==> config.mk <==
export PLATFORM = ihp-sg13g2
export DESIGN_NAME = player1_ctrl
export DESIGN_NICKNAME = d
export VERILOG_FILES = /design/src/rtl/bomberman_pkg.sv /design/src/rtl/player_anim.sv /design/src/rtl/player1_ctrl.sv
export SDC_FILE = /design/constraint.sdc
export NUM_CORES = 1
export LEC_CHECK = 0
export BUFFER_PORTS_ARGS = -buffer_cell sg13g2_buf_2
export CAP_MARGIN = 20
export CORE_UTILIZATION = 50
export CTS_BUF_LIST = sg13g2_buf_8
export CTS_CLUSTER_SIZE = 7
export DETAILED_ROUTE_END_ITERATION = 16
export GPL_ROUTABILITY_DRIVEN = 0
export HOLD_SLACK_MARGIN = 0.08
export PLACE_DENSITY = 0.8
export SETUP_SLACK_MARGIN = 0.2
export SLEW_MARGIN = 40
export SYNTH_ARGS = -nofsm -noshare
export SYNTH_HDL_FRONTEND = slang
export SYNTH_HIERARCHICAL = 1
export SYNTH_SLANG_ARGS = --single-unit
==> constraint.sdc <==
create_clock -name clk -period 1.8 [get_ports clk]
set_clock_uncertainty 0.15 [all_clocks]
set_input_delay 0.18 -clock clk [delete_from_list [all_inputs] [get_ports clk]]
set_output_delay 0.18 -clock clk [all_outputs]
set_load 0.03 [all_outputs]
==> src/rtl/bomberman_pkg.sv <==
// Shared types and constants for the bomberman video game.
// Screen geometry, directions and sprite frame indices.
package bomberman_pkg;

  typedef enum logic [2:0] {
    NONE,
    UP,
    DOWN,
    LEFT,
    RIGHT
  } dir_t;

  localparam int HACTIVE     = 800;
  localparam int VACTIVE     = 600;
  localparam int SPRITE_SIZE = 32;

  localparam int X_MAX = HACTIVE - SPRITE_SIZE;
  localparam int Y_MAX = VACTIVE - SPRITE_SIZE;

  localparam logic [2:0] SPR_IDLE  = 3'd0;
  localparam logic [2:0] SPR_DOWN0 = 3'd1;
  localparam logic [2:0] SPR_DOWN1 = 3'd2;
  localparam logic [2:0] SPR_UP0   = 3'd3;
  localparam logic [2:0] SPR_UP1   = 3'd4;
  localparam logic [2:0] SPR_LEFT  = 3'd5;
  localparam logic [2:0] SPR_RIGHT = 3'd6;

  // Opposite presses resolve by priority up > down > left > right.
  function automatic dir_t decode_dir(
    input logic up,
    input logic down,
    input logic left,
    input logic right
  );
    dir_t d;
    d = NONE;
    priority case (1'b1)
      up:      d = UP;
      down:    d = DOWN;
      left:    d = LEFT;
      right:   d = RIGHT;
      default: d = NONE;
    endcase
    return d;
  endfunction

  // Saturate a 12-bit signed coordinate into [0, hi].
  function automatic logic signed [10:0] clamp_axis(
    input logic signed [11:0] v,
    input int                 hi
  );
    logic signed [10:0] r;
    if (v[11]) begin
      r = '0;
    end else if (v > 12'(hi)) begin
      r = 11'(hi);
    end else begin
      r = v[10:0];
    end
    return r;
  endfunction

  function automatic logic [2:0] sprite_of(
    input dir_t d,
    input logic ph
  );
    logic [2:0] s;
    s = SPR_IDLE;
    unique case (d)
      UP:      s = ph ? SPR_UP1 : SPR_UP0;
      DOWN:    s = ph ? SPR_DOWN1 : SPR_DOWN0;
      LEFT:    s = SPR_LEFT;
      RIGHT:   s = SPR_RIGHT;
      default: s = SPR_IDLE;
    endcase
    return s;
  endfunction

endpackage

==> src/rtl/player_anim.sv <==
// Walk animation state for one player.
// Counter, phase and facing, updated on commit or idle clear.
module player_anim
  import bomberman_pkg::*;
#(
  parameter int ANIM_DIV = 8
) (
  input  logic       clk,
  input  logic       reset,
  input  logic       commit,
  input  logic       clear,
  input  dir_t       dir,
  input  logic       blocked,
  output logic [2:0] sprite_num
);

  localparam int CW =
    (ANIM_DIV > 1) ? $clog2(ANIM_DIV) : 1;
  localparam logic [CW-1:0] CNT_MAX =
    CW'(ANIM_DIV - 1);

  logic [CW-1:0] cnt, cnt_n;
  logic          phase, phase_n;
  dir_t          last_dir;
  logic          same;

  // Next counter/phase for a commit: advance on a continued walk.
  always_comb begin
    cnt_n   = '0;
    phase_n = 1'b0;
    same    = (dir == last_dir) && !blocked;
    if (same) begin
      if (cnt == CNT_MAX) begin
        cnt_n   = '0;
        phase_n = ~phase;
      end else begin
        cnt_n   = cnt + 1'b1;
        phase_n = phase;
      end
    end
  end

  // Animation registers; facing follows dir even when blocked.
  always_ff @(posedge clk or posedge reset) begin
    if (reset) begin
      cnt        <= '0;
      phase      <= 1'b0;
      last_dir   <= NONE;
      sprite_num <= SPR_IDLE;
    end else if (clear) begin
      cnt        <= '0;
      phase      <= 1'b0;
      last_dir   <= NONE;
      sprite_num <= SPR_IDLE;
    end else if (commit) begin
      cnt        <= cnt_n;
      phase      <= phase_n;
      last_dir   <= dir;
      sprite_num <= sprite_of(dir, phase_n);
    end
  end

endmodule

==> src/rtl/player1_ctrl.sv <==
// Player 1 position controller.
// Per-frame move request to the collision checker, commit on ack.
module player1_ctrl
  import bomberman_pkg::*;
#(
  parameter int START_X  = 32,
  parameter int START_Y  = 32,
  parameter int STEP     = 2,
  parameter int ANIM_DIV = 8
) (
  input  logic               clk,
  input  logic               reset,
  input  logic               frame_tick,
  input  logic               btn_up,
  input  logic               btn_down,
  input  logic               btn_left,
  input  logic               btn_right,
  output logic               cand_valid,
  output logic signed [10:0] cand_x,
  output logic signed [10:0] cand_y,
  input  logic               cand_ack,
  input  logic               cand_blocked,
  output logic signed [10:0] centerX1,
  output logic signed [10:0] centerY1,
  output logic [2:0]         sprite_num
);

  typedef enum logic {
    IDLE,
    REQ
  } state_t;

  localparam logic signed [11:0] STEP12 =
    12'(STEP);

  state_t             state, state_n;
  dir_t               dir_in, dir_q;
  logic signed [11:0] x_w, y_w;
  logic signed [10:0] nxt_x, nxt_y;
  logic               tick_go, tick_none;
  logic               accept;

  assign dir_in = decode_dir(
    btn_up, btn_down, btn_left, btn_right);

  assign tick_go   = (state == IDLE) && frame_tick
                  && (dir_in != NONE);
  assign tick_none = (state == IDLE) && frame_tick
                  && (dir_in == NONE);
  assign accept    = (state == REQ) && cand_valid
                  && cand_ack;

  // Candidate one step away, widened so edges never wrap.
  always_comb begin
    x_w = {centerX1[10], centerX1};
    y_w = {centerY1[10], centerY1};
    unique case (dir_in)
      UP:      y_w = y_w - STEP12;
      DOWN:    y_w = y_w + STEP12;
      LEFT:    x_w = x_w - STEP12;
      RIGHT:   x_w = x_w + STEP12;
      default: ;
    endcase
    nxt_x = clamp_axis(x_w, X_MAX);
    nxt_y = clamp_axis(y_w, Y_MAX);
  end

  // FSM state register.
  always_ff @(posedge clk or posedge reset) begin
    if (reset) begin
      state <= IDLE;
    end else begin
      state <= state_n;
    end
  end

  // FSM next state: request on a directed tick, return on ack.
  always_comb begin
    state_n = state;
    unique case (state)
      IDLE: if (tick_go) state_n = REQ;
      REQ:  if (accept)  state_n = IDLE;
      default: state_n = IDLE;
    endcase
  end

  // Handshake and position registers; all outputs registered.
  always_ff @(posedge clk or posedge reset) begin
    if (reset) begin
      cand_valid <= 1'b0;
      cand_x     <= 11'(START_X);
      cand_y     <= 11'(START_Y);
      centerX1   <= 11'(START_X);
      centerY1   <= 11'(START_Y);
      dir_q      <= NONE;
    end else begin
      if (tick_go) begin
        cand_valid <= 1'b1;
        cand_x     <= nxt_x;
        cand_y     <= nxt_y;
        dir_q      <= dir_in;
      end
      if (accept) begin
        cand_valid <= 1'b0;
        if (!cand_blocked) begin
          centerX1 <= cand_x;
          centerY1 <= cand_y;
        end
      end
    end
  end

  player_anim #(
    .ANIM_DIV (ANIM_DIV)
  ) u_anim (
    .clk        (clk),
    .reset      (reset),
    .commit     (accept),
    .clear      (tick_none),
    .dir        (dir_q),
    .blocked    (cand_blocked),
    .sprite_num (sprite_num)
  );

endmodule

==> ihp-sg13g2_excerpts/config.mk <==
# From ihp-sg13g2/config.mk (excerpt)
# A value set with ?= is a default, which the design's own settings replace.
export DONT_USE_CELLS += \
sg13g2_lgcp_1 \
sg13g2_sighold \
sg13g2_slgcp_1 \
sg13g2_dfrbp_2
export MIN_ROUTING_LAYER    ?= Metal2
export MAX_ROUTING_LAYER    ?= Metal5
==> ihp-sg13g2_excerpts/tech.lef <==
# From ihp-sg13g2/lef/sg13g2_tech.lef (excerpt)
LAYER Metal1
  TYPE ROUTING ;
  DIRECTION HORIZONTAL ;
  PITCH 0.42 ;
  WIDTH 0.16 ;
END Metal1
LAYER Metal2
  TYPE ROUTING ;
  DIRECTION VERTICAL ;
  PITCH 0.48 ;
  WIDTH 0.20 ;
END Metal2
LAYER Metal3
  TYPE ROUTING ;
  DIRECTION HORIZONTAL ;
  PITCH 0.42 ;
  WIDTH 0.20 ;
END Metal3
LAYER Metal4
  TYPE ROUTING ;
  DIRECTION VERTICAL ;
  PITCH 0.48 ;
  WIDTH 0.20 ;
END Metal4
LAYER Metal5
  TYPE ROUTING ;
  DIRECTION HORIZONTAL ;
  PITCH 0.42 ;
  WIDTH 0.20 ;
END Metal5
# From ihp-sg13g2/lef/sg13g2_stdcell.lef (excerpt)
SITE CoreSite
  CLASS CORE ;
  SIZE 0.48 BY 3.78 ;
END CoreSite
==> ihp-sg13g2_excerpts/setRC.tcl <==
# From ihp-sg13g2/setRC.tcl (excerpt)
# Resistance in kohm and capacitance in pF, per um of wire. Final timing uses extracted values instead.
set_layer_rc -layer Metal2 -resistance 2.53519E-03 -capacitance 1.69121E-04
set_layer_rc -layer Metal3 -resistance 1.54329E-03 -capacitance 1.82832E-04
set_layer_rc -layer Metal4 -resistance 6.31424E-04 -capacitance 1.66454E-04
set_layer_rc -layer Metal5 -resistance 6.84051E-04 -capacitance 8.57431E-05
set_wire_rc -signal -resistance 2.07259E-03 -capacitance 1.73072E-04
set_wire_rc -clock -resistance 2.48603E-03 -capacitance 1.44812E-04
==> ihp-sg13g2_excerpts/cells.lib <==
/* Excerpt of the cell library that the flow read, with its values unchanged. Cells: for some kinds
   of gate, the type with the most total area after synthesis (run 1). Some cells of the worst setup
   path after layout (run 1) are included. Some of that path's arcs have their delay table, in full.
   Other cells, attributes and tables are omitted. */
/* ihp-sg13g2/lib/sg13g2_stdcell_typ_1p20V_25C.lib */
library (sg13g2_stdcell_typ_1p20V_25C) {
  delay_model : table_lookup;
  capacitive_load_unit (1,pf);
  leakage_power_unit : "1pW";
  time_unit : "1ns";
  voltage_unit : "1V";
  nom_temperature : 25;
  nom_voltage : 1.2;
  operating_conditions (sg13g2_stdcell_typ_1p20V_25C) {
    process : 1;
    temperature : 25;
    voltage : 1.2;
  }
  lu_table_template (TIMING_DELAY_7x7ds1) {
    variable_1 : input_net_transition;
    variable_2 : total_output_net_capacitance;
  }
  cell (sg13g2_buf_2) {
    area : 9.072;
    pin (X) {
      direction : "output";
      function : "A";
      timing () {
        related_pin : "A";
        timing_sense : positive_unate;
        timing_type : combinational;
        cell_fall (TIMING_DELAY_7x7ds1) {
          index_1 ("0.0186, 0.0966, 0.174, 0.3294, 0.6408, 1.263, 2.5074");
          index_2 ("0.001, 0.0468, 0.078, 0.1296, 0.216, 0.36, 0.6");
          values ( \
            "0.0610477, 0.122568, 0.157706, 0.215185, 0.311077, 0.470558, 0.736255", \
            "0.0973287, 0.160149, 0.195372, 0.252816, 0.348678, 0.508213, 0.773823", \
            "0.121182, 0.185907, 0.221283, 0.278717, 0.374545, 0.533945, 0.799671", \
            "0.154834, 0.224317, 0.259635, 0.317004, 0.4127, 0.572011, 0.837483", \
            "0.200369, 0.278554, 0.314848, 0.371552, 0.466412, 0.625818, 0.890958", \
            "0.25536, 0.348347, 0.386094, 0.442896, 0.537948, 0.696205, 0.961124", \
            "0.323575, 0.436744, 0.478766, 0.539276, 0.635419, 0.794093, 1.05872" \
          );
        }
      }
    }
    pin (A) {
      direction : "input";
      capacitance : 0.00261926;
    }
  }
  cell (sg13g2_dfrbpq_1) {
    area : 48.9888;
    cell_leakage_power : 510.516;
    pin (Q) {
      direction : "output";
      function : "IQ";
    }
    pin (CLK) {
      direction : "input";
      capacitance : 0.00276968;
    }
    pin (D) {
      direction : "input";
      capacitance : 0.00141962;
    }
    pin (RESET_B) {
      direction : "input";
      capacitance : 0.00508666;
    }
    ff (IQ,IQN) {
      clear : "RESET_B'";
      clocked_on : "CLK";
      next_state : "D";
    }
  }
  cell (sg13g2_mux2_1) {
    area : 18.144;
    cell_leakage_power : 246.339;
    pin (X) {
      direction : "output";
      function : "(!S*A0)+(S*A1)";
    }
    pin (A0) {
      direction : "input";
      capacitance : 0.00278055;
    }
    pin (A1) {
      direction : "input";
      capacitance : 0.00288461;
    }
    pin (S) {
      direction : "input";
      capacitance : 0.00505031;
    }
  }
  cell (sg13g2_nand2_1) {
    area : 7.2576;
    cell_leakage_power : 81.2456;
    pin (Y) {
      direction : "output";
      function : "!(A*B)";
    }
    pin (A) {
      direction : "input";
      capacitance : 0.00288593;
    }
    pin (B) {
      direction : "input";
      capacitance : 0.00297812;
    }
  }
  cell (sg13g2_nor4_1) {
    area : 10.8864;
    pin (Y) {
      direction : "output";
      function : "!(A+B+C+D)";
      timing () {
        related_pin : "C";
        timing_sense : negative_unate;
        timing_type : combinational;
        cell_rise (TIMING_DELAY_7x7ds1) {
          index_1 ("0.0186, 0.0966, 0.174, 0.3294, 0.6408, 1.263, 2.5074");
          index_2 ("0.001, 0.0234, 0.039, 0.0648, 0.108, 0.18, 0.3");
          values ( \
            "0.0976314, 0.364548, 0.54786, 0.850522, 1.35733, 2.20188, 3.60953", \
            "0.121566, 0.390387, 0.574334, 0.877756, 1.38513, 2.22972, 3.63807", \
            "0.138547, 0.414868, 0.598958, 0.902999, 1.41077, 2.25563, 3.66303", \
            "0.163263, 0.464243, 0.65016, 0.954189, 1.46602, 2.3075, 3.71508", \
            "0.196513, 0.553397, 0.750414, 1.06015, 1.56927, 2.41505, 3.82401", \
            "0.248166, 0.692321, 0.918785, 1.25439, 1.78005, 2.62844, 4.03674", \
            "0.331906, 0.897811, 1.17703, 1.5711, 2.1554, 3.04668, 4.46944" \
          );
        }
      }
    }
    pin (A) {
      direction : "input";
      capacitance : 0.00298675;
    }
    pin (B) {
      direction : "input";
      capacitance : 0.003003;
    }
    pin (C) {
      direction : "input";
      capacitance : 0.00297233;
    }
    pin (D) {
      direction : "input";
      capacitance : 0.00283259;
    }
  }
}
; Cells and area after synthesis (run 1), for the excerpt's cell types
[synth_cell_usage]
columns = lib_cell, count, total_area_um2
row1 = dfrbpq_1, 55, 2694.4
row2 = mux2_1, 19, 344.7
row3 = nand2_1, 42, 304.8
row4 = nor4_1, 8, 87.1
row5 = buf_2, 3, 27.2
row6 = other types (26), 233, 2291.2
row7 = all cells, 360, 5749.4

; Worst setup path after layout (run 1), arc by arc
; Loads are pin plus wire capacitance. Wire resistance can move a delay away from a plain table lookup.
[layout_launch]
kind = register to register
launch_clock_arrival_ns = 0.1790
[layout_arcs]
columns = lib_cell, arc, edges, wire_delay_in_ns, input_slew_ns, output_load_pF, cell_delay_ns, out_arrival_ns
row1 = dfrbpq_1, CLK -> Q, rise -> rise, 0.0000, 0.0334, 0.0425, 0.2815, 0.4605
row2 = nand4_1, B -> Y, rise -> fall, 0.0006, 0.1773, 0.0044, 0.1456, 0.6066
row3 = buf_2, A -> X, fall -> fall, 0.0000, 0.1012, 0.0134, 0.1158, 0.7225
row4 = nor4_1, C -> Y, fall -> rise, 0.0002, 0.0349, 0.0056, 0.1576, 0.8803
row5 = a21o_1, B1 -> X, rise -> rise, 0.0001, 0.1612, 0.0039, 0.1138, 0.9942
row6 = a21oi_1, A2 -> Y, rise -> fall, 0.0000, 0.0344, 0.0073, 0.0766, 1.0708
row7 = or3_1, A -> X, fall -> fall, 0.0000, 0.0709, 0.0223, 0.2222, 1.2930
row8 = a221oi_1, A1 -> Y, fall -> rise, 0.0003, 0.0960, 0.0018, 0.1418, 1.4351
[layout_capture]
t_arrival_ns = 1.4351
t_required_ns = 1.6927
slack_ns = 0.2576

==> results.json, run 1 <==
{
  "drt_drc_violations_left": 0,
  "min_hold_slack_ns": 0.0947,
  "final_cell_mix": "sg13g2_dfrbpq_1 (55), sg13g2_buf_2 (54), sg13g2_nand2_1 (42), sg13g2_o21ai_1 (33), sg13g2_buf_1 (32)",
  "die_area_mm2": 0.0202,
  "clock.fmax_mhz": 648,
  "drv_slew": 0,
  "relSlewSlack_pct": 85.3,
  "tritoncts": "built",
  "grt_pass1_vias": 2761,
  "cell_taking_the_most_area_after_synthesis": "sg13g2_dfrbpq_1",
  "path_class": "flip-flop to flip-flop",
  "drv_fanout": 0,
  "post_synth_num_cell_types": 31,
  "yosys_most_used_dff": "sg13g2_dfrbpq_1",
  "boundaryPins": 57,
  "run_status": "finished clean",
  "synth_seq_area_share_pct": 46.9,
  "post_layout_nonfiller_instances": 438,
  "crit_path_end_kind": "flip-flop",
  "finalInstanceArea_mm2": 0.00652,
  "die-width_um": 142,
  "detail_route.vias_per_cell": 6.36,
  "initial_core_util_pct": 52.9,
  "rows": 27,
  "start_kind": "flip-flop",
  "fin_nets": 448,
  "finalCritPeriodShare_pct": 85.7,
  "power_leakage_nw": 306,
  "clk_path_buf_depth": 2,
  "detail_route.iter0.violations": 214,
  "setup_viol_count_final": 0,
  "data_required_time_of_the_worst_path_ns": 1.69,
  "fin_ws_ns": 0.258,
  "grt_pass1_wl_um": 17600,
  "synth-warning-count": 4,
  "fp.dieH_um": 142,
  "rsz0062_at_grt": "true",
  "peakVddDrop_mv": 6.14,
  "placed_cell_area_mm2": 0.00626,
  "io_buffer_count": 52,
  "wl_per_cell_um": 25.4,
  "synthesis.instances": 360,
  "hp-class": "input pin to asynchronous set/reset pin",
  "insertedDiodeCount": 0,
  "flow.area_growth_from_synthesis_pct": 13.4,
  "dpl_worst_slack_ns": 0.179,
  "layout_min_cycle_time_ns": 1.54,
  "clk_latency_ns": 0.18,
  "root_buffer": "sg13g2_buf_8",
  "drive_gt1_share_pct": 16.0,
  "vias": 2784,
  "ys_seq_elements": 55,
  "post_synth_design_cell_area_mm2": 0.00575,
  "final_hold_viol_count": 0,
  "gr-usage-all-layers_pct": 7.70,
  "detailed_place_hpwl_um": 8620,
  "place_inst": 425,
  "overflow": 0,
  "cp_max_fanout": 8,
  "antenna_found_initial": 0,
  "routed_wirelength_um": 11100,
  "synth.top_cell.area_share_pct": 46.9,
  "pin_count_of_the_biggest_net_entering_global_routing": 9,
  "postRouteAntennaNets": 0,
  "dr.pass1.iters": 6,
  "coreArea_mm2": 0.0109,
  "cts.sink_count": 55,
  "htreeDepth": 3,
  "clkSlewWorstSetupHoldPaths_ns": 0.03,
  "tritoncts.num_buffers": 9,
  "fin_tns_setup_ns": 0,
  "power_per_cell_area_mw_per_mm2": 793,
  "cp.arrival_ns": 1.44,
  "avgSynthCellArea_um2": 16.0,
  "cap_violations": 0,
  "tap-cell-count": 0,
  "layout.cells.most_common": "sg13g2_dfrbpq_1",
  "synth_area_leaders": "sg13g2_dfrbpq_1 (47%), sg13g2_mux2_1 (6.0%), sg13g2_nand2_1 (5.3%)",
  "worst_pin_slew_ns": 0.369
}
## layout make-up
| type | instances | area, um^2 |
|---|---|---|
| clock inverters | 1 | 5.44 |
| clock buffers | 9 | 212 |
| tie cells | 4 | 29.0 |
| inverters | 18 | 98.0 |
| repair buffers | 87 | 738 |
| fillers | 584 | 4350 |
| multi-input cells | 264 | 2750 |
| flip-flops and latches | 55 | 2690 |
## kinds of logic after synthesis
family          share of synthesized area (%)
simple gates                             22.5
buf+inv                                  5.49
other cells                             0.126
mux                                      6.00
compound gates                           14.0
xor+xnor                                 5.05
flops                                    46.9
## synth_stat cells, types with 5 or more instances
library cell and instances:
sg13g2_a221oi_1 6, sg13g2_a21o_1 7, sg13g2_nand2_1 42, sg13g2_a21oi_1 23
sg13g2_nand2b_1 14, sg13g2_xnor2_1 11, sg13g2_o21ai_1 33, sg13g2_a22oi_1 11
sg13g2_buf_1 13, sg13g2_nor2b_1 8, sg13g2_mux2_1 19, sg13g2_inv_1 18
sg13g2_nand3_1 11, sg13g2_xor2_1 9, sg13g2_dfrbpq_1 55, sg13g2_nor4_1 8
sg13g2_nand4_1 5, sg13g2_and2_1 8, sg13g2_nor3_1 10, sg13g2_nor2_1 22
sg13g2_nand3b_1 5, sg13g2_buf_4 5
## metrics by stage
stage          power [mW]  utilization, %
6_report             5.17            60.0
5_1_grt              5.46            60.0
4_1_cts              5.19            59.7
3_5_place_dp         4.52            57.6
3_3_place_gp         4.46            57.6
2_1_floorplan        3.93               -
## metal layers
metal / routed length [um] / vias to the layer above / GRT usage [%]
Metal5: 9 / - / 0
Metal4: 377 / 2 / 0.184
Metal3: 4750 / 80 / 11.7
Metal2: 6010 / 1259 / 19.8
Metal1: - / 1443 / -
## registers in the layout, summed over array words and instances (netlist names), 3 cells and up
| signal | count |
|---|---|
| cand_x | 10 |
| cand_y | 10 |
| centerX1 | 10 |
| centerY1 | 10 |
| dir_q | 3 |
| u_anim/cnt | 3 |
| u_anim/last_dir | 3 |
| u_anim/sprite_num | 3 |
## what timing repair did
item	CTS	global route
hold buffers	1	0
hold endpoints to repair	1	0
gates resized for setup	0	2
setup endpoints to repair	0	14
setup buffers	0	2
## critical path, cell delays in order, from the launching register on
cell,delay (ns)
sg13g2_dfrbpq_1,0.28
sg13g2_nand4_1,0.15
sg13g2_buf_2,0.12
sg13g2_nor4_1,0.16
sg13g2_a21o_1,0.11
sg13g2_a21oi_1,0.08
sg13g2_or3_1,0.22
sg13g2_a221oi_1,0.14
## where the power goes
group	switching (mW)	total [mW]	internal [mW]
sequential	0.342	2.65	2.31
combinational	1.12	1.87	0.749
clock	0.283	0.653	0.370
## final timing paths
path / slack (ns) / end / cells after the start / start
min in group clk: 0.11 / state / 3 / cand_ack
worst max-delay path: 0.26 / cand_y[5] / 7 / centerY1[4]
worst max register to register: 0.26 / cand_y[5] / 7 / centerY1[4]
worst min-delay path: 0.09 / u_anim/sprite_num[0] / 2 / reset
worst min register to register: 0.13 / centerX1[5] / 2 / cand_x[5]
max in group asynchronous: 0.78 / centerY1[3] / 4 / reset
Power figures use the tool's default switching activity.
==> run 2: changes to the inputs <==
- ABC_AREA: unset -> 1
- PLACE_DENSITY: 0.8 -> 0.72
==> results.json, run 2 <==
{
  "run_status": "finished with violations",
  "violated_checks": "setup timing",
  "yosys_most_used_dff": "sg13g2_dfrbpq_1",
  "post_layout_nonfiller_instances": 639,
  "cell_taking_the_most_area_after_synthesis": "sg13g2_dfrbpq_1",
  "finalCritPeriodShare_pct": 101,
  "fp.dieH_um": 147,
  "cp_slowest_cell": "sg13g2_xnor2_1",
  "synth-warning-count": 4,
  "hp-class": "input pin to asynchronous set/reset pin",
  "fin_ws_ns": -0.0164,
  "vias": 3497,
  "ys_seq_elements": 55,
  "overflow": 0,
  "synth.top_cell.area_share_pct": 43.3,
  "cts_hold_buffers": 0,
  "placed_cell_area_mm2": 0.00731,
  "worst_pin_slew_ns": 0.289,
  "io_buffer_count": 52,
  "synthesis.instances": 474,
  "clock.fmax_mhz": 551,
  "clk_latency_ns": 0.18,
  "dpl_worst_slack_ns": -0.204,
  "path_class": "input pin to flip-flop",
  "final_hold_viol_count": 0,
  "gr-usage-all-layers_pct": 8.18,
  "grt_pass1_wl_um": 20500,
  "tritoncts": "built",
  "die-width_um": 147,
  "crit_path_end_kind": "flip-flop",
  "antenna_found_initial": 0,
  "finalInstanceArea_mm2": 0.00799,
  "synth_most_common_cell": "sg13g2_nand2_1",
  "wl_per_cell_um": 20.3,
  "pin_count_of_the_biggest_net_entering_global_routing": 9,
  "post_synth_most_frequent_cells": "sg13g2_nand2_1 (114), sg13g2_dfrbpq_1 (55), sg13g2_nor2_1 (51), sg13g2_inv_1 (50), sg13g2_nand3_1 (45)",
  "detail_route.iter0.violations": 171,
  "boundaryPins": 57,
  "place_inst": 604,
  "crit_top_cell": "sg13g2_nand2_2",
  "fin_nets": 643,
  "clkSlewWorstSetupHoldPaths_ns": 0.03,
  "drt_drc_violations_left": 0,
  "post_synth_design_cell_area_mm2": 0.00622,
  "final_cell_mix": "sg13g2_nand2_1 (91), sg13g2_buf_1 (90), sg13g2_buf_2 (62), sg13g2_dfrbpq_1 (54), sg13g2_inv_1 (53)",
  "power_per_cell_area_mw_per_mm2": 750,
  "peakVddDrop_mv": 8.33,
  "tap-cell-count": 0,
  "routed_wirelength_um": 13000,
  "cp.arrival_ns": 1.72,
  "power_mw": 5.99,
  "synth_area_leaders": "sg13g2_dfrbpq_1 (43%), sg13g2_nand2_1 (13%), sg13g2_nand3_1 (6.6%)",
  "synth_seq_area_share_pct": 43.3,
  "relSlewSlack_pct": 88.5,
  "initial_core_util_pct": 51.2,
  "htreeDepth": 3,
  "rows": 29,
  "drv_fanout": 0,
  "start_kind": "input pin",
  "detail_route.vias_per_cell": 5.47,
  "clk_path_buf_depth": 2,
  "postRouteAntennaNets": 0,
  "rsz0062_at_grt": "true",
  "data_required_time_of_the_worst_path_ns": 1.71,
  "post_synth_num_cell_types": 28,
  "insertedDiodeCount": 0,
  "grt_pass1_vias": 3403,
  "coreArea_mm2": 0.0122,
  "crit_family": "simple AND/OR/NAND/NOR gates",
  "layout_min_cycle_time_ns": 1.82,
  "tritoncts.num_buffers": 9,
  "crit_chain": "buf_16 > buf_16 > inv_16 > nand2_2 > xnor2_1 > nand2_1 > nand2_2 > nand2_2 > buf_1 > buf_1 > nand3_1 > nand3_1 > o21ai_1 > nor2b_1 > nand2_1 > nand2_2 > nor3_2 > nand2_2 > nand2_2 > buf_2 > nand2_2 > nand2_2 > nand2_2",
  "drive_gt1_share_pct": 22.8,
  "avgSynthCellArea_um2": 13.1,
  "critical_path.max_stage_delay_ns": 0.11,
  "power_leakage_nw": 305,
  "dr.pass1.iters": 4,
  "layout.cells.most_common": "sg13g2_nand2_1",
  "setup_viol_count_final": 4,
  "detailed_place_hpwl_um": 10000,
  "die_area_mm2": 0.0215,
  "flow.area_growth_from_synthesis_pct": 28.4,
  "cp_max_fanout": 5,
  "drv_slew": 0,
  "cap_violations": 0,
  "root_buffer": "sg13g2_buf_8",
  "cts.sink_count": 55,
  "critical_path.n_buffers_inverters": 6
}
-- run 2: changes by cell type after synthesis, moves of 6 or more --
cell             change
sg13g2_a21o_1        -7
sg13g2_a221oi_1      -6
sg13g2_a22oi_1       -9
sg13g2_and2_1        -8
sg13g2_inv_1        +32
sg13g2_mux2_1       -16
sg13g2_nand2_1      +72
sg13g2_nand2_2      +16
sg13g2_nand3_1      +34
sg13g2_nor2_1       +29
sg13g2_nor2_2        +6
sg13g2_nor4_1        -8
sg13g2_xnor2_1       +6
sg13g2_xor2_1        -8
-- run 2: area by class of cell --
type	count	area, um^2
inverters	55	350
clock buffers	9	212
multi-input cells	348	3190
clock inverters	7	38.1
flip-flops and latches	55	2700
repair buffers	161	1480
tie cells	4	29.0
fillers	661	4170
-- run 2: through the flow --
stage	setup TNS [ns]	hold slack, ns	utilization (%)
floorplan	0	0.118	-
global placement	-2.40	0.128	60.2
detailed placement	-3.02	0.138	60.2
CTS	0	0.0875	64.9
global route	-2.23	0.0973	65.7
finish	-0.0414	0.0998	65.7
-- run 2: routing by layer --
layer	wire length (um)	vias to the layer above	global-route usage (%)
Metal4	599	4	0
Metal1	-	1867	-
Metal2	6820	1518	20.9
Metal3	5510	108	12.8
Metal5	60	-	0
-- run 2: cell families (layout without fill, tap and decap cells) --
logic type | after synthesis | count (layout) | share of synthesized area (%)
AO/OA/AOI/OAI | 56 | 56 | 8.31
XOR/XNOR | 18 | 18 | 4.20
buffers and inverters | 70 | 232 | 7.38
flip-flops | 55 | 55 | 43.3
multiplexers | 3 | 3 | 0.875
other | 1 | 4 | 0.117
AND/OR/NAND/NOR | 271 | 271 | 35.8
-- run 2: timing repair --
| action | CTS | global route |
|---|---|---|
| pin swaps | 20 | 23 |
| setup buffers | 14 | 5 |
| endpoints found under the setup margin | 19 | 20 |
| resized for setup | 26 | 19 |
-- run 2: worst paths after layout --
kind / from / to / slack, ns / cells after the start
worst min-delay path: reset / u_anim/last_dir[2] / 0.1 / 2
max in group asynchronous: reset / centerX1[0] / 0.88 / 4
worst max register to register: centerY1[2] / cand_y[4] / 0.02 / 20
worst min register to register: u_anim/sprite_num[1] / u_anim/sprite_num[1] / 0.15 / 2
worst max-delay path: btn_up / cand_y[4] / -0.02 / 23
min in group clk: cand_ack / cand_valid / 0.14 / 3
-- run 2: where the power goes --
part | internal, mW | switching, mW
registers | 2.36 | 0.300
logic | 1.08 | 1.57
clock network | 0.380 | 0.298
total | 3.83 | 2.16
==> run 3: changes to the inputs <==
- SYNTH_HIERARCHICAL: 1 -> unset
==> results.json, run 3 <==
{
  "run_status": "finished with violations",
  "violated_checks": "setup timing",
  "wl_per_cell_um": 20.8,
  "cp.arrival_ns": 1.75,
  "fp.dieH_um": 144,
  "setup_viol_count_final": 6,
  "tritoncts": "built",
  "drt_drc_violations_left": 0,
  "fin_ws_ns": -0.0447,
  "rsz0062_at_grt": "true",
  "htreeDepth": 3,
  "postRouteAntennaNets": 0,
  "worst_pin_slew_ns": 0.307,
  "finalCritPeriodShare_pct": 102,
  "die-width_um": 144,
  "final_cell_mix": "sg13g2_buf_1 (109), sg13g2_nand2_1 (87), sg13g2_buf_2 (60), sg13g2_dfrbpq_1 (54), sg13g2_inv_1 (53)",
  "n_fill_cell": 586,
  "postLayoutCoreUtil_pct": 68.6,
  "layout.cells.most_common": "sg13g2_buf_1",
  "cell_taking_the_most_area_after_synthesis": "sg13g2_dfrbpq_1",
  "insertedDiodeCount": 0,
  "fin_nets": 639,
  "dr.pass1.iters": 4,
  "cts.sink_count": 55,
  "ys_seq_elements": 55,
  "path_class": "input pin to flip-flop",
  "synth_area_leaders": "sg13g2_dfrbpq_1 (45%), sg13g2_nand2_1 (12%), sg13g2_nor2_1 (6.7%)",
  "power_mw": 5.70,
  "layout_min_cycle_time_ns": 1.84,
  "crit_path_end_kind": "flip-flop",
  "die_area_mm2": 0.0209,
  "synth_most_common_cell": "sg13g2_nand2_1",
  "cp_max_fanout": 5,
  "vias": 3498,
  "grt_pass1_vias": 3401,
  "detail_route.iter0.violations": 233,
  "avgSynthCellArea_um2": 13.2,
  "clk_path_buf_depth": 2,
  "hp-class": "input pin to flip-flop",
  "start_kind": "input pin",
  "clk_latency_ns": 0.18,
  "io_buffer_count": 52,
  "synth.top_cell.area_share_pct": 45.0,
  "data_required_time_of_the_worst_path_ns": 1.71,
  "routed_wirelength_um": 13200,
  "post_synth_most_frequent_cells": "sg13g2_nand2_1 (102), sg13g2_dfrbpq_1 (55), sg13g2_nor2_1 (55), sg13g2_inv_1 (52), sg13g2_nand3_1 (40)",
  "yosys_most_used_dff": "sg13g2_dfrbpq_1",
  "gr-usage-all-layers_pct": 8.63,
  "detailed_place_hpwl_um": 9760,
  "drive_gt1_share_pct": 21.7,
  "pin_count_of_the_biggest_net_entering_global_routing": 9,
  "drv_fanout": 0,
  "peakVddDrop_mv": 8.52,
  "clock.fmax_mhz": 542,
  "grt_pass1_wl_um": 21100,
  "drv_slew": 0,
  "power_leakage_nw": 275,
  "antenna_found_initial": 0,
  "coreArea_mm2": 0.0115,
  "tap-cell-count": 0,
  "rows": 28,
  "synth-warning-count": 1,
  "overflow": 0,
  "initial_core_util_pct": 51.9,
  "fin_tns_setup_ns": -0.0825,
  "boundaryPins": 57,
  "post_synth_design_cell_area_mm2": 0.00599,
  "synth_seq_area_share_pct": 45.0,
  "power_per_cell_area_mw_per_mm2": 721,
  "tritoncts.num_buffers": 9,
  "clkSlewWorstSetupHoldPaths_ns": 0.03,
  "relSlewSlack_pct": 87.8,
  "detail_route.vias_per_cell": 5.51,
  "post_synth_num_cell_types": 32,
  "root_buffer": "sg13g2_buf_8",
  "synthesis.instances": 452,
  "flow.area_growth_from_synthesis_pct": 32.1,
  "cap_violations": 0,
  "final_hold_viol_count": 0
}
[run 3: through the flow]
step / cells / setup slack (ns) / area [um^2] / hold WS, ns
finish: 635 / -0.0447 / 7910 / 0.120
global route: 635 / -0.174 / 7910 / 0.127
CTS: 623 / 0.0830 / 7750 / 0.115
detailed placement: 577 / -0.186 / 7070 / 0.142
global placement: 577 / -0.115 / 7070 / 0.132
floorplan: 455 / 0.0566 / 6060 / 0.118
[run 3: kinds of logic after synthesis]
kind of cell	share of synthesized area [%]
AND/OR/NAND/NOR	33.2
buffers and inverters	7.12
AO/OA/AOI/OAI	10.1
flip-flops	45.0
XOR/XNOR	3.64
multiplexers	0.909
other	0.121
[run 3: repair_timing]
item,4_1_cts,5_1_grt
setup buffers,30,12
pin swaps,22,22
endpoints found under the setup margin,20,22
endpoints found under the hold margin,0,0
hold buffers,0,0
gates resized for setup,28,17
[run 3: final timing paths]
kind	end	startpoint	slack (ns)	cells past startpoint
worst max-delay path	cand_y[6]	btn_down	-0.04	23
worst min-delay path	dir_q[0]	btn_up	0.12	4
worst max register to register	cand_y[6]	centerY1[2]	0	19
worst min register to register	u_anim.sprite_num[0]	u_anim.sprite_num[0]	0.15	2
max in group asynchronous	centerY1[2]	reset	0.82	4
min in group asynchronous	centerX1[8]	reset	0.25	2
[run 3: worst max-delay path: stages]
cell	delay (ns)
sg13g2_buf_16	0.06
sg13g2_buf_16	0.07
sg13g2_inv_8	0.02
sg13g2_nor2_2	0.06
sg13g2_buf_1	0.08
sg13g2_inv_2	0.04
sg13g2_nand2_2	0.05
sg13g2_nand2_2	0.04
sg13g2_nand3_1	0.09
sg13g2_nand2_2	0.06
sg13g2_inv_2	0.03
sg13g2_nand2_2	0.03
sg13g2_nand3_1	0.11
sg13g2_nand2_2	0.07
sg13g2_nand3_1	0.11
sg13g2_nand2_1	0.07
sg13g2_buf_1	0.08
sg13g2_buf_1	0.06
sg13g2_buf_1	0.07
sg13g2_nor3_2	0.04
sg13g2_nor2_2	0.13
sg13g2_nand3_1	0.13
sg13g2_nand2_1	0.06
[run 3: report_power, final]
group | switching (mW) | total, mW | internal (mW)
clock network | 0.319 | 0.700 | 0.381
registers | 0.247 | 2.59 | 2.34
logic | 1.45 | 2.42 | 0.966
[run 3: metal layers]
layer   wire (um)  part of all wire (%)  global-route usage [%]
Metal5         38                  0.29                       0
Metal4        506                   3.8                       0
Metal3       5650                    43                    13.1
Metal2       7010                    53                    22.6
[run 3: area by class of cell]
type                    count  area (um^2)  share of cell area, %
flip-flops and latches     55         2700                   34.1
clock buffers               9          212                   2.68
inverters                  55          330                   4.17
multi-input cells         327         3000                   37.9
tie cells                   4         29.0                  0.367
repair buffers            178         1600                   20.3
clock inverters             7         38.1                  0.482
